==> config.mk <==
export PLATFORM = ihp-sg13g2
export DESIGN_NAME = iter_shifter
export DESIGN_NICKNAME = d
export VERILOG_FILES = /design/src/rtl/iter_shifter.sv
export SDC_FILE = /design/constraint.sdc
export NUM_CORES = 1
export LEC_CHECK = 0
export ABC_AREA = 1
export ABC_CLOCK_PERIOD_IN_PS = 1300
export BUFFER_PORTS_ARGS = -buffer_cell sg13g2_buf_2
export CORE_ASPECT_RATIO = 2
export CORE_MARGIN = 22
export CORE_UTILIZATION = 50
export CTS_CLUSTER_SIZE = 8
export DETAILED_ROUTE_END_ITERATION = 7
export PLACE_DENSITY = 0.73
export SYNTH_ARGS = -nofsm -noshare
export SYNTH_HDL_FRONTEND = slang
export SYNTH_SLANG_ARGS = --single-unit
==> constraint.sdc <==
create_clock -name CLK -period 1.3 [get_ports CLK]
set_input_delay 0.195 -clock CLK [delete_from_list [all_inputs] [get_ports CLK]]
set_output_delay 0.195 -clock CLK [all_outputs]
set_load 0.05 [all_outputs]
==> src/rtl/iter_shifter.sv <==
// ----------------------------------------------------------------------------
// iter_shifter
//
// Multi-cycle barrel-free shifter. An accepted request is copied into a
// working register. That register then moves by at most STEP bit positions per
// clock until the requested amount has been applied. Five operations are
// supported: logical left/right, arithmetic right, rotate right and rotate
// left. Any other opcode finishes straight away with a zero result and the
// error flag set.
//
// Ports
//   CLK      in   1      sole clock, rising edge
//   reset    in   1      synchronous, active-low reset
//   start    in   1      request, only looked at while idle
//   flush    in   1      synchronous abort of an in-flight operation
//   op       in   3      000 SLL, 001 SRL, 010 SRA, 011 ROTR, 100 ROTL
//   operand  in   WIDTH  value to shift
//   shamt    in   SHW    shift amount
//   result   out  WIDTH  registered result, held until the next completion
//   done     out  1      one-cycle pulse; result/error valid
//   busy     out  1      high while an operation is running or completing
//   error    out  1      illegal opcode flag, held with result
//
// Timing: if start is accepted on edge E0, done is high in the cycle after
// edge E0+N. N = ceil(shamt/STEP)+1 for legal ops, and N = 1 for illegal ops.
// ----------------------------------------------------------------------------
module iter_shifter #(
  parameter  int WIDTH = 32,               // power of two, 8..64
  parameter  int STEP  = 1,                // 1, 2, 4 or 8 positions per cycle
  localparam int SHW   = $clog2(WIDTH)
) (
  input  logic             CLK,
  input  logic             reset,
  input  logic             start,
  input  logic             flush,
  input  logic [2:0]       op,
  input  logic [WIDTH-1:0] operand,
  input  logic [SHW-1:0]   shamt,
  output logic [WIDTH-1:0] result,
  output logic             done,
  output logic             busy,
  output logic             error
);

  typedef enum logic [1:0] {
    S_IDLE,
    S_RUN,
    S_DONE
  } state_e;

  typedef enum logic [2:0] {
    OP_SLL  = 3'b000,
    OP_SRL  = 3'b001,
    OP_SRA  = 3'b010,
    OP_ROTR = 3'b011,
    OP_ROTL = 3'b100
  } op_e;

  // The counter and the per-cycle step are one bit wider than shamt.
  // STEP can equal WIDTH (STEP=8 with WIDTH=8), so it needs the extra bit.
  localparam logic [SHW:0] STEP_W  = (SHW+1)'(STEP);
  localparam logic [SHW:0] WIDTH_W = (SHW+1)'(WIDTH);

  state_e           state;
  logic [2:0]       op_q;
  logic             illegal_q;
  logic [WIDTH-1:0] work_q;
  logic [SHW:0]     remaining_q;

  logic [SHW:0]     step_k;
  logic [WIDTH-1:0] work_next;

  // Shift val by k positions (0 < k <= STEP) using the captured operation.
  // SRA refills from the working MSB. That bit never changes during an
  // arithmetic shift, so it always equals the original operand's sign bit.
  function automatic logic [WIDTH-1:0] shift_by(
    input logic [2:0]       kind,
    input logic [WIDTH-1:0] val,
    input logic [SHW:0]     k
  );
    logic [WIDTH-1:0] out;
    out = val;
    case (kind)
      OP_SLL:  out = val << k;
      OP_SRL:  out = val >> k;
      OP_SRA:  out = $signed(val) >>> k;
      OP_ROTR: out = (val >> k) | (val << (WIDTH_W - k));
      OP_ROTL: out = (val << k) | (val >> (WIDTH_W - k));
      default: out = val;
    endcase
    return out;
  endfunction

  // NOTE: every signal driven from always_comb gets a value on every path,
  // so no latch can be inferred.
  always_comb begin
    step_k    = (remaining_q < STEP_W) ? remaining_q : STEP_W;
    work_next = shift_by(op_q, work_q, step_k);
  end

  // Single-process FSM with registered outputs. done and busy are loaded
  // together with the next state, so they are exact copies of the state
  // decode and carry no combinational path from the inputs.
  // NOTE: all sequential state uses non-blocking assignments, so every
  // register samples pre-edge values no matter what order the statements
  // are in.
  always_ff @(posedge CLK) begin
    if (!reset) begin
      // NOTE: the datapath registers are reset as well as the control
      // registers. This keeps the captured operands in a known state after
      // reset, and it costs nothing because there is no memory array here.
      state       <= S_IDLE;
      op_q        <= '0;
      illegal_q   <= 1'b0;
      work_q      <= '0;
      remaining_q <= '0;
      result      <= '0;
      error       <= 1'b0;
      done        <= 1'b0;
      busy        <= 1'b0;
    end else begin
      case (state)
        S_IDLE: begin
          done <= 1'b0;
          // flush beats start when both arrive together.
          if (start && !flush) begin
            op_q        <= op;
            illegal_q   <= (op > OP_ROTL);
            work_q      <= operand;
            remaining_q <= {1'b0, shamt};
            state       <= S_RUN;
            busy        <= 1'b1;
          end
        end

        S_RUN: begin
          if (flush) begin
            // Abort: result and error keep whatever the last completion left.
            state <= S_IDLE;
            busy  <= 1'b0;
          end else if (illegal_q) begin
            state  <= S_DONE;
            result <= '0;
            error  <= 1'b1;
            done   <= 1'b1;
          end else if (remaining_q == '0) begin
            state  <= S_DONE;
            result <= work_q;
            error  <= 1'b0;
            done   <= 1'b1;
          end else begin
            work_q      <= work_next;
            remaining_q <= remaining_q - step_k;
          end
        end

        S_DONE: begin
          // done has already been shown for this cycle. Any start seen now
          // is ignored, because the next state is IDLE without exception.
          state <= S_IDLE;
          done  <= 1'b0;
          busy  <= 1'b0;
        end

        default: begin
          state <= S_IDLE;
          done  <= 1'b0;
          busy  <= 1'b0;
        end
      endcase
    end
  end

endmodule

* Yosys cells after proc, flatten, opt, wreduce, memory -nomap -nowiden
Cells that the tools add are included.
Word-level totals: flip-flop bits (word level) 79, bits of input ports 44, output and inout bits 35, word-level logic and storage cells 74
Operators by class: $add $sub $neg 2, magnitude comparators 2, eq/ne operators 12, shift operators 5, multiplexer cells 26, bitwise operators 3, reduce and logical (&&, ||, !) cells 15
Operators with widths (number):
- $mux 32 | 6
- $pmux 32 s5 | 1
- $or 32x32->32 | 2
- $pmux 32 s2 | 1
- $shl 32x6->32 | 2
- $shr 32x6->32 | 2
- $sshr 32x6->32 | 1
- $mux 6 | 5
- $pmux 6 s2 | 1
- $ne 2x2->1 const B | 5
- $reduce_and 2->1 | 5
- $mux 2 | 4
- $eq 3x2->1 const B | 2
- $logic_not 6->1 | 1
- $lt 6x1->1 const B | 1
- $mux 1 | 6
- $ne 6x1->1 const B | 1
- $reduce_and 6->1 | 1
- $sub 6x6->6 | 1
- $sub 6x6->6 const A | 1
- $reduce_and 5->1 | 1
- $ne 4x4->1 const B | 1
- $pmux 2 s2 | 1
- $reduce_bool 2->1 | 2
- 11 further kinds | 11

* Depth between registers and ports, before layout
Gate-level depths: netlist (run 1).
depth in word-level cells 10, gate-level depth with buffers 11, depth with buffers taken out 9

* Worst setup path before layout (run 1)
Ideal clock, no wire load.
path type reg2reg, from reg state[1], to reg work_q[21], library setup time 0.126 ns, arrival time 0.936 ns, required time 1.174 ns, path slack 0.238 ns, cell stages (with the launch flop) 12, path buffers 3, clock period less this slack 1.062 ns, path through dfrbpq_1 > nand2b_1 > buf_4 > nor2_2 > nand3_1 > nand2_2 > nand2_2 > buf_8 > inv_8 > buf_8 > nand3_1 > a21oi_1
Between the ends: word-level cells in the longest chain between the ends 3, elaborated cells on any way between the ends 10, classes of those cells eq/ne (6); mux (1); reduce/logical (3)
Ends and longest elaborated chain:
- from (decl) | RTL line 64 | state_e state;
- from (signal assigned) | RTL line 112 | state <= S_IDLE;
- from (signal assigned) | RTL line 131 | state <= S_RUN;
- from (signal assigned) | RTL line 139 | state <= S_IDLE;
- $eq 2x1->1 / $logic_not 2->1 (equally long branches) | RTL line 122 | case (state)
- $ne 6x1->1 (no line), or another cell as far along
- $reduce_and 6->1 (no line)
- to (signal assigned) | RTL line 129 | work_q <= operand;
- to (signal assigned) | RTL line 152 | work_q <= work_next;
- to (decl) | RTL line 67 | logic [WIDTH-1:0] work_q;
Parallel ways exist; a longest one is shown, timed or not. A chain may end at the register's enable or synchronous reset.

* Worst setup path after layout (run 1)
from reg op_q[0], to reg work_q[10]
Between the ends: word-level cells in the longest chain between the ends 6, elaborated cells on any way between the ends 12, classes of those cells eq/ne (5); mux (5); reduce/logical (2)
Ends and longest elaborated chain:
- from (decl) | RTL line 65 | logic [2:0] op_q;
- from (signal assigned) | RTL line 127 | op_q <= op;
- $eq 3x3->1, or another cell as far along | RTL line 83 | case (kind)
- $pmux 32 s5 | RTL line 83
- $mux 32 | RTL line 146 | end else if (remaining_q == '0) begin
- $mux 32 | RTL line 141 | end else if (illegal_q) begin
- $mux 32 | RTL line 137 | if (flush) begin
- $pmux 32 s2 | RTL line 122
Parallel ways exist; a longest one is shown, timed or not. The select of a mux whose other input is x is not followed.

==> summary.md, run 1 <==
| Metric | Value |
|---|---|
| Yosys top cell area share | a little under 50% |
| Max-fanout violation count | 1 |
| Root buf cell | buf_8 |
| Initial DRT Pass Iterations | 4 |
| Die area | 29900 um^2 |
| Fraction of layout cells with a size suffix above 1 | 17.2% |
| DP HPWL | roughly 14 mm |
| H-Tree Depth | 4 |
| Crit Path Max Fanout | 8 |
| Total global-route track usage | 8.43% |
| WHS | 0.0938 ns |
| Crit path launch type | flop |
| Tightest Pin Transition | 0.197 ns |
| TritonCTS Buffers | 17 |
| WS Path Type | reg -> reg |
| Clk sinks | 79 |
| Number of port buffers | 78 |
| Placement Setup Slack | -0.0408 ns |
| Post-Syn Instances | between 500 and 600 |
| RePlAce Congestion | 0.530 |
| Worst min-delay path category | in -> reg |
| Rel. slew slack | 92.2% |
| CP required | 1.47 ns |
| Final Non-Filler Cells | 787 |
| Clock buffer depth | 2 |
| Post-route cell area | 10500 um^2 |
| ANT cells | 0 |
| Max-slew violation count | 0 |
| # Taps | 0 |
| Site Rows | between 40 and 50 |
| Layout Nets | 832 |
| R2R setup slack | 0.08 ns |
| Total gr overflow | 0 |
| Vias per std cell | approximately 5.7 |
| Clock Latency Late Sink | 0.30 ns |
| Failing checks | fanout limit |
| Initial Utilization | 50.7% |
| Vias in the first global route | 4438 |
| CTS tree | done |
| Library cells used by synthesis | 21 |
| Kind of end point of the critical path | flop |
| Fillers | between 800 and 900 |
| DRC errors left | 0 |
| Dominant cells by area after synthesis | dfrbpq_1, nand3_1, a21oi_1 |
| Final worst slack | approximately 0.079 ns |
| I/O pins | 79 |
| Cts-stage hold buffer count | 0 |
| Final Skew | 0.00638 ns |
| Clk slew on worst S/H paths | 0.03 ns |
| Top achievable clock speed | around 820 MHz |
| Die Span Y | ~220 um |
| Largest net degree at the start of global routing | 17 |
| Final Core Density | between 60% and 70% |
| Initial antenna violation count | 0 |
| Initial DRC count | 259 |
| Drt wl/cell | 22.8 um |
| Hold Crit Endpoint | remaining_q[2] |
| Critical Path AT | 1.39 ns |
| Leak pwr | 391 nW |
| Worst flop-to-flop path endpoint | work_q[10] |
| Maxcap violations | 0 |
| Status | finished with violations |
| Period utilization | 94.0% |
| Placement Cell Area | 9640 um^2 |
| Post-DRT Antenna Nets | 0 |
| Reg-to-Reg Start | op_q[0] |
| Synthesized area per cell | between 10 and 15 um^2 |
| Min-Delay Path Depth | 3 |
| Hold path startpoint | reset |
| Post-synth top area cell | dfrbpq_1 |
| Period minus WS final | 1.22 ns |
| Placed cells | 763 |
| Area growth from synthesis to layout | 30.4% |
| Via count | 4503 |
| Worst vdd ir | 4880 uV |
| YS warnings | 1 |
| Unrepaired setup endpoints after global routing | false |
| Core ar. | 15900 um^2 |
| Hold Fails Final Rpt | 0 |
| P per Cell Area | 660 nW/um^2 |
| Sequential fraction of the synthesis area | 48.1% |
| Final setup vio count | 0 |
| Register bit total from synthesis | between 70 and 80 |
| Die Span X | 134 um |
| Post-Syn Area | a little over 8000 um^2 |
| First-pass GRT wire length | between 20 and 30 mm |
| R2R cell count | 9 |
| Overall routed net length | between 15 and 20 mm |
worst max-delay path by stage:
stage	end	slack, ns	startpoint
after floorplan	work_q[21]	0.24	state[1]
after global placement	work_q[23]	-0.01	state[1]
after detailed placement	work_q[10]	-0.04	state[1]
after CTS	work_q[8]	0.03	state[1]
after global routing	work_q[23]	0.003	op_q[0]
final	work_q[10]	0.08	op_q[0]
flip-flops by register name (all words and copies together) (netlist names):
| name | flops |
|---|---|
| done | 1 |
| illegal_q | 1 |
| state | 2 |
| remaining_q | 6 |
| error | 1 |
| busy | 1 |
| op_q | 3 |
| result | 32 |
| work_q | 32 |
timing repair:
item / CTS / global route
setup endpoints to repair: 17 / 59
setup buffers: 3 / 3
pin swaps: 1 / 2
gates resized for setup: 1 / 15
hold endpoints to repair: 0 / 0
worst max-delay path: stages (launching register included):
cell      delay, ns
dfrbpq_1       0.19
inv_1          0.05
nand2_1        0.11
nand2_2        0.05
buf_2          0.13
buf_1          0.19
nand3_1        0.11
nand3_1        0.07
nand3_1        0.10
a21oi_1        0.09
report_power, final:
group	total, mW	switching (mW)	internal (mW)
sequential	3.52	0.0753	3.45
clock	2.63	0.788	1.84
combinational	0.777	0.485	0.292
total	6.93	1.35	5.58
Yosys cell counts (all sizes together):
master / number
nor2: 52
buf: 49
nor4: 1
a21oi: 88
inv: 18
nand3: 128
tiehi: 1
nor3: 25
a22oi: 1
o21ai: 21
nand2: 63
dfrbpq: 79
nand2b: 33
nor2b: 2
layout make-up:
| cell class | instances | area, um^2 | share of cell area (%) |
|---|---|---|---|
| clock inverter | 1 | 5.44 | 0.0519 |
| sequential | 79 | 3870 | 36.9 |
| multi-input combinational | 414 | 3580 | 34.1 |
| timing repair buffer | 179 | 1600 | 15.2 |
| tie | 79 | 573 | 5.46 |
| clock buffer | 17 | 749 | 7.14 |
| inverter | 18 | 116 | 1.11 |
logic make-up (layout without fill, tap and decap cells):
logic type             Yosys count  in the layout  synth area share [%]
buffers and inverters           67            215                  7.42
AND/OR/NAND/NOR                304            304                  32.0
flip-flops                      79             79                  48.1
AO/OA/AOI/OAI                  110            110                  12.4
other                            1             79                0.0902
through the flow:
stage | power (mW) | TNS, ns
after floorplan | 4.03 | 0
after global placement | 4.26 | -0.0236
after detailed placement | 4.29 | -0.199
after CTS | 6.93 | 0
after global routing | 7.15 | 0
final | 6.93 | 0
layout by cell type, fill, tap and decap left out, types with 2 or more instances in the layout:
cell type,n
o21ai_1,21
tiehi,79
nor2_2,4
inv_1,15
buf_8,7
buf_1,73
nand2b_1,32
nor2b_1,2
nand2_2,3
nor2_1,48
inv_2,3
nand2_1,60
buf_2,96
nor3_1,25
buf_16,16
a21oi_1,88
nand3_1,128
dfrbpq_1,79
buf_4,4
routing by layer:
metal / routed length, um / up-vias / GRT usage (%)
Metal5: 17 / - / 0
Metal1: - / 2352 / -
Metal2: 9690 / 1981 / 22.6
Metal4: 970 / 4 / 0.371
Metal3: 7270 / 166 / 11.9
No activity file was read; power rests on OpenSTA's default activity.
==> run 2, diff against run 1 <==
--- a/config.mk
+++ b/config.mk
@@ -7,13 +7,13 @@
 export LEC_CHECK = 0
 export ABC_AREA = 1
 export ABC_CLOCK_PERIOD_IN_PS = 1300
-export BUFFER_PORTS_ARGS = -buffer_cell sg13g2_buf_2
 export CORE_ASPECT_RATIO = 2
 export CORE_MARGIN = 22
-export CORE_UTILIZATION = 50
+export CORE_UTILIZATION = 55
 export CTS_CLUSTER_SIZE = 8
 export DETAILED_ROUTE_END_ITERATION = 7
-export PLACE_DENSITY = 0.73
+export DONT_BUFFER_PORTS = 1
+export PLACE_DENSITY_LB_ADDON = 0.15
 export SYNTH_ARGS = -nofsm -noshare
 export SYNTH_HDL_FRONTEND = slang
 export SYNTH_SLANG_ARGS = --single-unit
==> run 2 against run 1 <==
  * The flow still finishes with violations (fanout limit)
  * Critical path depth is the same
  * Non-clock buffer count down 90
  * Worst setup slack got worse by 0.019 ns
  * Clock power about the same
  * Die area fell by 6.7%
==> summary.md, run 2 (synthesis gave the netlist of run 1 again) <==
| Metric | Value |
|---|---|
| ANT cells | 0 (unchanged) |
| Worst vdd ir | 6610 uV (was 4880 uV) |
| Largest net degree at the start of global routing | 17 (unchanged) |
| Placed cells | 672 (was 763) |
| Worst setup path startpoint | remaining_q[3] (was op_q[0]) |
| Period minus WS final | 1.24 ns (was 1.22 ns) |
| Initial DRT Pass Iterations | 4 (unchanged) |
| Fillers | 778 (was 843) |
| Placement Setup Slack | 0.0234 ns (was -0.0408 ns) |
| Post-route cell area | 9670 um^2 (was 10500 um^2) |
| Final Non-Filler Cells | 697 (was 787) |
| Hold Crit Endpoint | remaining_q[3] (was remaining_q[2]) |
| DP HPWL | 13.5 mm (was 14.1 mm) |
| R2R setup slack | 0.06 ns (was 0.08 ns) |
| Die Span Y | 215 um (was 223 um) |
| Max-slew violation count | 0 (unchanged) |
| Final setup vio count | 0 (unchanged) |
| Crit Path Max Fanout | 8 (unchanged) |
| Kind of end point of the critical path | flop (unchanged) |
| Hold path startpoint | reset (unchanged) |
| CP required | 1.48 ns (was 1.47 ns) |
| Final Skew | 0.00722 ns (was 0.00638 ns) |
| I/O pins | 79 (unchanged) |
| Largest registers | result x32, work_q x32, remaining_q x6 (unchanged) |
| Initial DRC count | 243 (was 259) |
| Crit path launch type | flop (unchanged) |
| Total global-route track usage | 8.91% (was 8.43%) |
| Clk sinks | 79 (unchanged) |
| Commonest cells after routing, fill and taps aside | nand3_1, a21oi_1, dfrbpq_1, tiehi, nand2_1 (was nand3_1, buf_2, a21oi_1, dfrbpq_1, tiehi) |
| DRC errors left | 0 (unchanged) |
| Via count | 4209 (was 4503) |
| Clock Latency Late Sink | 0.30 ns (about the same) |
| Maxcap violations | 0 (unchanged) |
| Layout Nets | 742 (was 832) |
| RePlAce Congestion | 0.516 (was 0.530) |
| Final worst slack | 0.0597 ns (was 0.0786 ns) |
| Vias per std cell | 6.04 (was 5.72) |
| Leak pwr | 347 nW (was 391 nW) |
| Clock buffer depth | 2 (unchanged) |
| Period utilization | 95.4% (was 94.0%) |
| Hold Fails Final Rpt | 0 (unchanged) |
| Core ar. | 14500 um^2 (was 15900 um^2) |
| Initial antenna violation count | 0 (unchanged) |
| Status | finished with violations (unchanged) |
| P per Cell Area | 707 nW/um^2 (was 660 nW/um^2) |
| WHS | 0.0162 ns (was 0.0938 ns) |
| Initial Utilization | 55.4% (was 50.7%) |
| CTS tree | done (unchanged) |
| Number of port buffers | 0 (was 78) |
| Fraction of layout cells with a size suffix above 1 | 8.61% (was 17.2%) |
| Register area | 3870 um^2 (unchanged) |
| Rel. slew slack | 89.5% (was 92.2%) |
| TritonCTS Buffers | 17 (unchanged) |
| Drt wl/cell | 25.0 um (was 22.8 um) |
| Vias in the first global route | 4058 (was 4438) |
| H-Tree Depth | 4 (unchanged) |
| R2R cell count | 9 (unchanged) |
| Max-fanout violation count | 1 (unchanged) |
| Clk slew on worst S/H paths | 0.03 ns (about the same) |
| Critical Path AT | 1.42 ns (was 1.39 ns) |
| Most common cell after layout, fill and taps aside | nand3_1 (unchanged) |
| First-pass GRT wire length | 27.0 mm (was 28.2 mm) |
| Area growth from synthesis to layout | 20.2% (was 30.4%) |
| Failing checks | fanout limit (unchanged) |
| Worst min-delay path category | in -> reg (unchanged) |
| Site Rows | 45 (was 47) |
| WS Path Type | reg -> reg (unchanged) |
| Total Power | 6.83 mW (was 6.93 mW) |
| Area of the multi-input gates | 3580 um^2 (about the same) |
| Overall routed net length | 17.5 mm (was 17.9 mm) |
| Total gr overflow | 0 (unchanged) |
| Reg-to-Reg Start | remaining_q[3] (was op_q[0]) |
| Top achievable clock speed | 806 MHz (was 819 MHz) |
| Tightest Pin Transition | 0.263 ns (was 0.197 ns) |
| Min-Delay Path Depth | 2 (was 3) |
| Post-DRT Antenna Nets | 0 (unchanged) |
| Placement Cell Area | 8800 um^2 (was 9640 um^2) |
| Die area | 27900 um^2 (was 29900 um^2) |
| Root buf cell | buf_8 (unchanged) |
| Worst flop-to-flop path endpoint | work_q[19] (was work_q[10]) |
| Die Span X | 130 um (was 134 um) |
| # Taps | 0 (unchanged) |
run 2: cell count changes in the layout (fill, tap and decap cells not counted), sizes merged:
cell         change
buf             -92
dlygate4sd3      +2
run 2: layer usage:
layer	track usage, %	wire, um
Metal5	0	29
Metal4	0.203	990
Metal3	12.2	6840
Metal2	24.6	9600
run 2: power by group:
part / internal [mW] / switching, mW / total (mW)
clock network: 1.84 / 0.770 / 2.61
logic: 0.231 / 0.418 / 0.649
registers: 3.45 / 0.125 / 3.57
run 2: how the worst max path moves through the flow:
stage / endpoint / slack, ns
floorplan: work_q[21] / 0.24
global placement: result[13] / 0.05
detailed placement: work_q[27] / 0.02
CTS: result[13] / 0.02
global route: work_q[3] / -0.03
finish: work_q[19] / 0.06
run 2: final cells by class:
| type | count | share of cell area, % |
|---|---|---|
| Clock inverter | 1 | 0.0563 |
| Tie cell | 79 | 5.93 |
| Inverter | 18 | 1.24 |
| Clock buffer | 17 | 7.75 |
| Multi-Input combinational cell | 414 | 37.0 |
| Timing Repair Buffer | 89 | 8.03 |
| Sequential cell | 79 | 40.0 |
run 2: repair_timing:
action | in CTS | in global routing
endpoints found under the setup margin | 0 | 58
hold endpoints to repair | 13 | 0
resized for setup | 0 | 18
setup buffers | 0 | 3
hold buffers | 2 | 0
run 2: metrics by stage:
stage,utilization [%],TNS (ns)
2_1_floorplan,-,0
3_3_place_gp,60.6,0
3_5_place_dp,60.6,0
4_1_cts,66.0,0
5_1_grt,66.5,-0.0548
6_report,66.5,0
run 2: worst max-delay path: stages (launching register included):
cell and delay, ns:
dfrbpq_1 0.20, nor2_2 0.09, nand3_1 0.17, buf_2 0.13
buf_2 0.11, buf_1 0.13, nand3_1 0.06, nand3_1 0.08
a21oi_1 0.09, nor2_1 0.05
==> run 3, diff against run 2 <==
--- a/config.mk
+++ b/config.mk
@@ -13,6 +13,7 @@
 export CTS_CLUSTER_SIZE = 8
 export DETAILED_ROUTE_END_ITERATION = 7
 export DONT_BUFFER_PORTS = 1
+export MAX_ROUTING_LAYER = Metal4
 export PLACE_DENSITY_LB_ADDON = 0.15
 export SYNTH_ARGS = -nofsm -noshare
 export SYNTH_HDL_FRONTEND = slang
==> run 3 against run 2 <==
  * The flow still finishes with violations (fanout limit)
  * Die area unchanged
  * Worst setup slack improved by 0.021 ns
  * Sequential share of layout area unchanged
  * Sequential power about the same
  * Hold slack got worse by 0.00055 ns
  * Register-to-register slack improved by 0.02 ns
  * Flip-flop and latch count unchanged
  * Critical endpoint is now work_q[28]
  * Largest cell class unchanged
==> summary.md, run 3 (synthesis gave the netlist of run 1 again) <==
| Metric | Value |
|---|---|
| Die Span Y | 215 um (unchanged) |
| Most common cell after layout, fill and taps aside | nand3_1 (unchanged) |
| RePlAce Congestion | 0.638 (was 0.516) |
| Final Core Density | 66.5% (unchanged) |
| Fraction of layout cells with a size suffix above 1 | 8.61% (unchanged) |
| Number of port buffers | 0 (unchanged) |
| Worst vdd ir | 6610 uV (about the same) |
| Placed cells | 672 (unchanged) |
| Clk slew on worst S/H paths | 0.03 ns (about the same) |
| Final Non-Filler Cells | 697 (unchanged) |
| I/O pins | 79 (unchanged) |
| Maxcap violations | 0 (unchanged) |
| Vias per std cell | 5.94 (was 6.04) |
| Drt wl/cell | 24.9 um (was 25.0 um) |
| Crit Path Max Fanout | 8 (unchanged) |
| Initial antenna violation count | 0 (unchanged) |
| Overall routed net length | 17.4 mm (was 17.5 mm) |
| Rel. slew slack | 89.4% (was 89.5%) |
| Placement Setup Slack | 0.0234 ns (unchanged) |
| Clock buffer depth | 2 (unchanged) |
| Commonest cells after routing, fill and taps aside | nand3_1, a21oi_1, dfrbpq_1, tiehi, nand2_1 (unchanged) |
| P per Cell Area | 706 nW/um^2 (was 707 nW/um^2) |
| Layout Nets | 742 (unchanged) |
| Final Skew | 0.00599 ns (was 0.00722 ns) |
| Post-route cell area | 9670 um^2 (unchanged) |
| Largest net degree at the start of global routing | 17 (unchanged) |
| Core ar. | 14500 um^2 (unchanged) |
| Largest registers | result x32, work_q x32, remaining_q x6 (unchanged) |
| Top achievable clock speed | 820 MHz (was 806 MHz) |
| Crit path launch type | flop (unchanged) |
| First-pass GRT wire length | 27.0 mm (about the same) |
| CP required | 1.48 ns (about the same) |
| Site Rows | 45 (unchanged) |
| CTS tree | done (unchanged) |
| Initial DRT Pass Iterations | 4 (unchanged) |
| Initial Utilization | 55.4% (unchanged) |
| # Taps | 0 (unchanged) |
| Total Power | 6.83 mW (about the same) |
| WHS | 0.0156 ns (was 0.0162 ns) |
| WS Path Type | reg -> reg (unchanged) |
| Die Span X | 130 um (unchanged) |
| Max-fanout violation count | 1 (unchanged) |
| Tightest Pin Transition | 0.266 ns (was 0.263 ns) |
| Initial DRC count | 227 (was 243) |
| Max-slew violation count | 0 (unchanged) |
| Status | finished with violations (unchanged) |
| Hold Fails Final Rpt | 0 (unchanged) |
| Period utilization | 93.8% (was 95.4%) |
| Critical Path AT | 1.40 ns (was 1.42 ns) |
| DP HPWL | 13.5 mm (unchanged) |
| Worst min-delay path category | in -> reg (unchanged) |
| Final setup vio count | 0 (unchanged) |
| Post-Route Setup TNS | 0 ns (unchanged) |
| H-Tree Depth | 4 (unchanged) |
| Die area | 27900 um^2 (unchanged) |
| Placement Cell Area | 8800 um^2 (unchanged) |
| Unrepaired setup endpoints after global routing | true |
| Clk sinks | 79 (unchanged) |
| Vias in the first global route | 4074 (was 4058) |
| Failing checks | fanout limit (unchanged) |
| Area growth from synthesis to layout | 20.2% (unchanged) |
| Via count | 4140 (was 4209) |
| Final worst slack | 0.0807 ns (was 0.0597 ns) |
| Root buf cell | buf_8 (unchanged) |
| Leak pwr | 348 nW (was 347 nW) |
| DRC errors left | 0 (unchanged) |
| Clock Latency Late Sink | 0.30 ns (about the same) |
| TritonCTS Buffers | 17 (unchanged) |
| Total gr overflow | 0 (unchanged) |
| Period minus WS final | 1.22 ns (was 1.24 ns) |
| Post-DRT Antenna Nets | 0 (unchanged) |
| Kind of end point of the critical path | flop (unchanged) |
| Total global-route track usage | 12.3% (was 8.91%) |
| ANT cells | 0 (unchanged) |
==> run 3: final timing paths <==
kind	startpoint	endpoint	slack, ns	cells past startpoint
setup / recovery	remaining_q[3]	work_q[28]	0.08	9
hold / removal	reset	remaining_q[3]	0.02	2
setup reg to reg	remaining_q[3]	work_q[28]	0.08	9
hold reg to reg	remaining_q[5]	remaining_q[5]	0.31	2
==> run 3: critical path, cell delays in order (launching register included) <==
cell,delay (ns)
dfrbpq_1,0.20
nor2_2,0.09
nand3_1,0.15
buf_2,0.12
buf_2,0.11
buf_1,0.14
nand3_1,0.06
nand3_1,0.09
a21oi_1,0.08
nor2_1,0.05
==> run 3: final cells by class <==
type | instances | area, um^2
inverter | 18 | 120
multi-input combinational | 414 | 3580
tie | 79 | 573
clock inverter | 1 | 5.44
fill | 774 | 4860
sequential | 79 | 3870
clock buffer | 17 | 749
timing repair buffer | 89 | 777
==> run 3: report_power, final <==
part | internal, mW | total, mW | switching (mW)
logic | 0.233 | 0.648 | 0.415
registers | 3.45 | 3.57 | 0.125
clock network | 1.84 | 2.61 | 0.769
==> run 3: layer usage <==
layer   GRT usage [%]  wire length [um]
Metal2           24.6              9300
Metal3           12.2              6850
Metal4          0.203              1210
Metal5              -                 0
==> run 3: repair_timing <==
item	CTS	global route
endpoints found under the hold margin	13	0
setup buffers	0	3
hold buffers	2	0
gates resized for setup	0	18
endpoints found under the setup margin	0	58
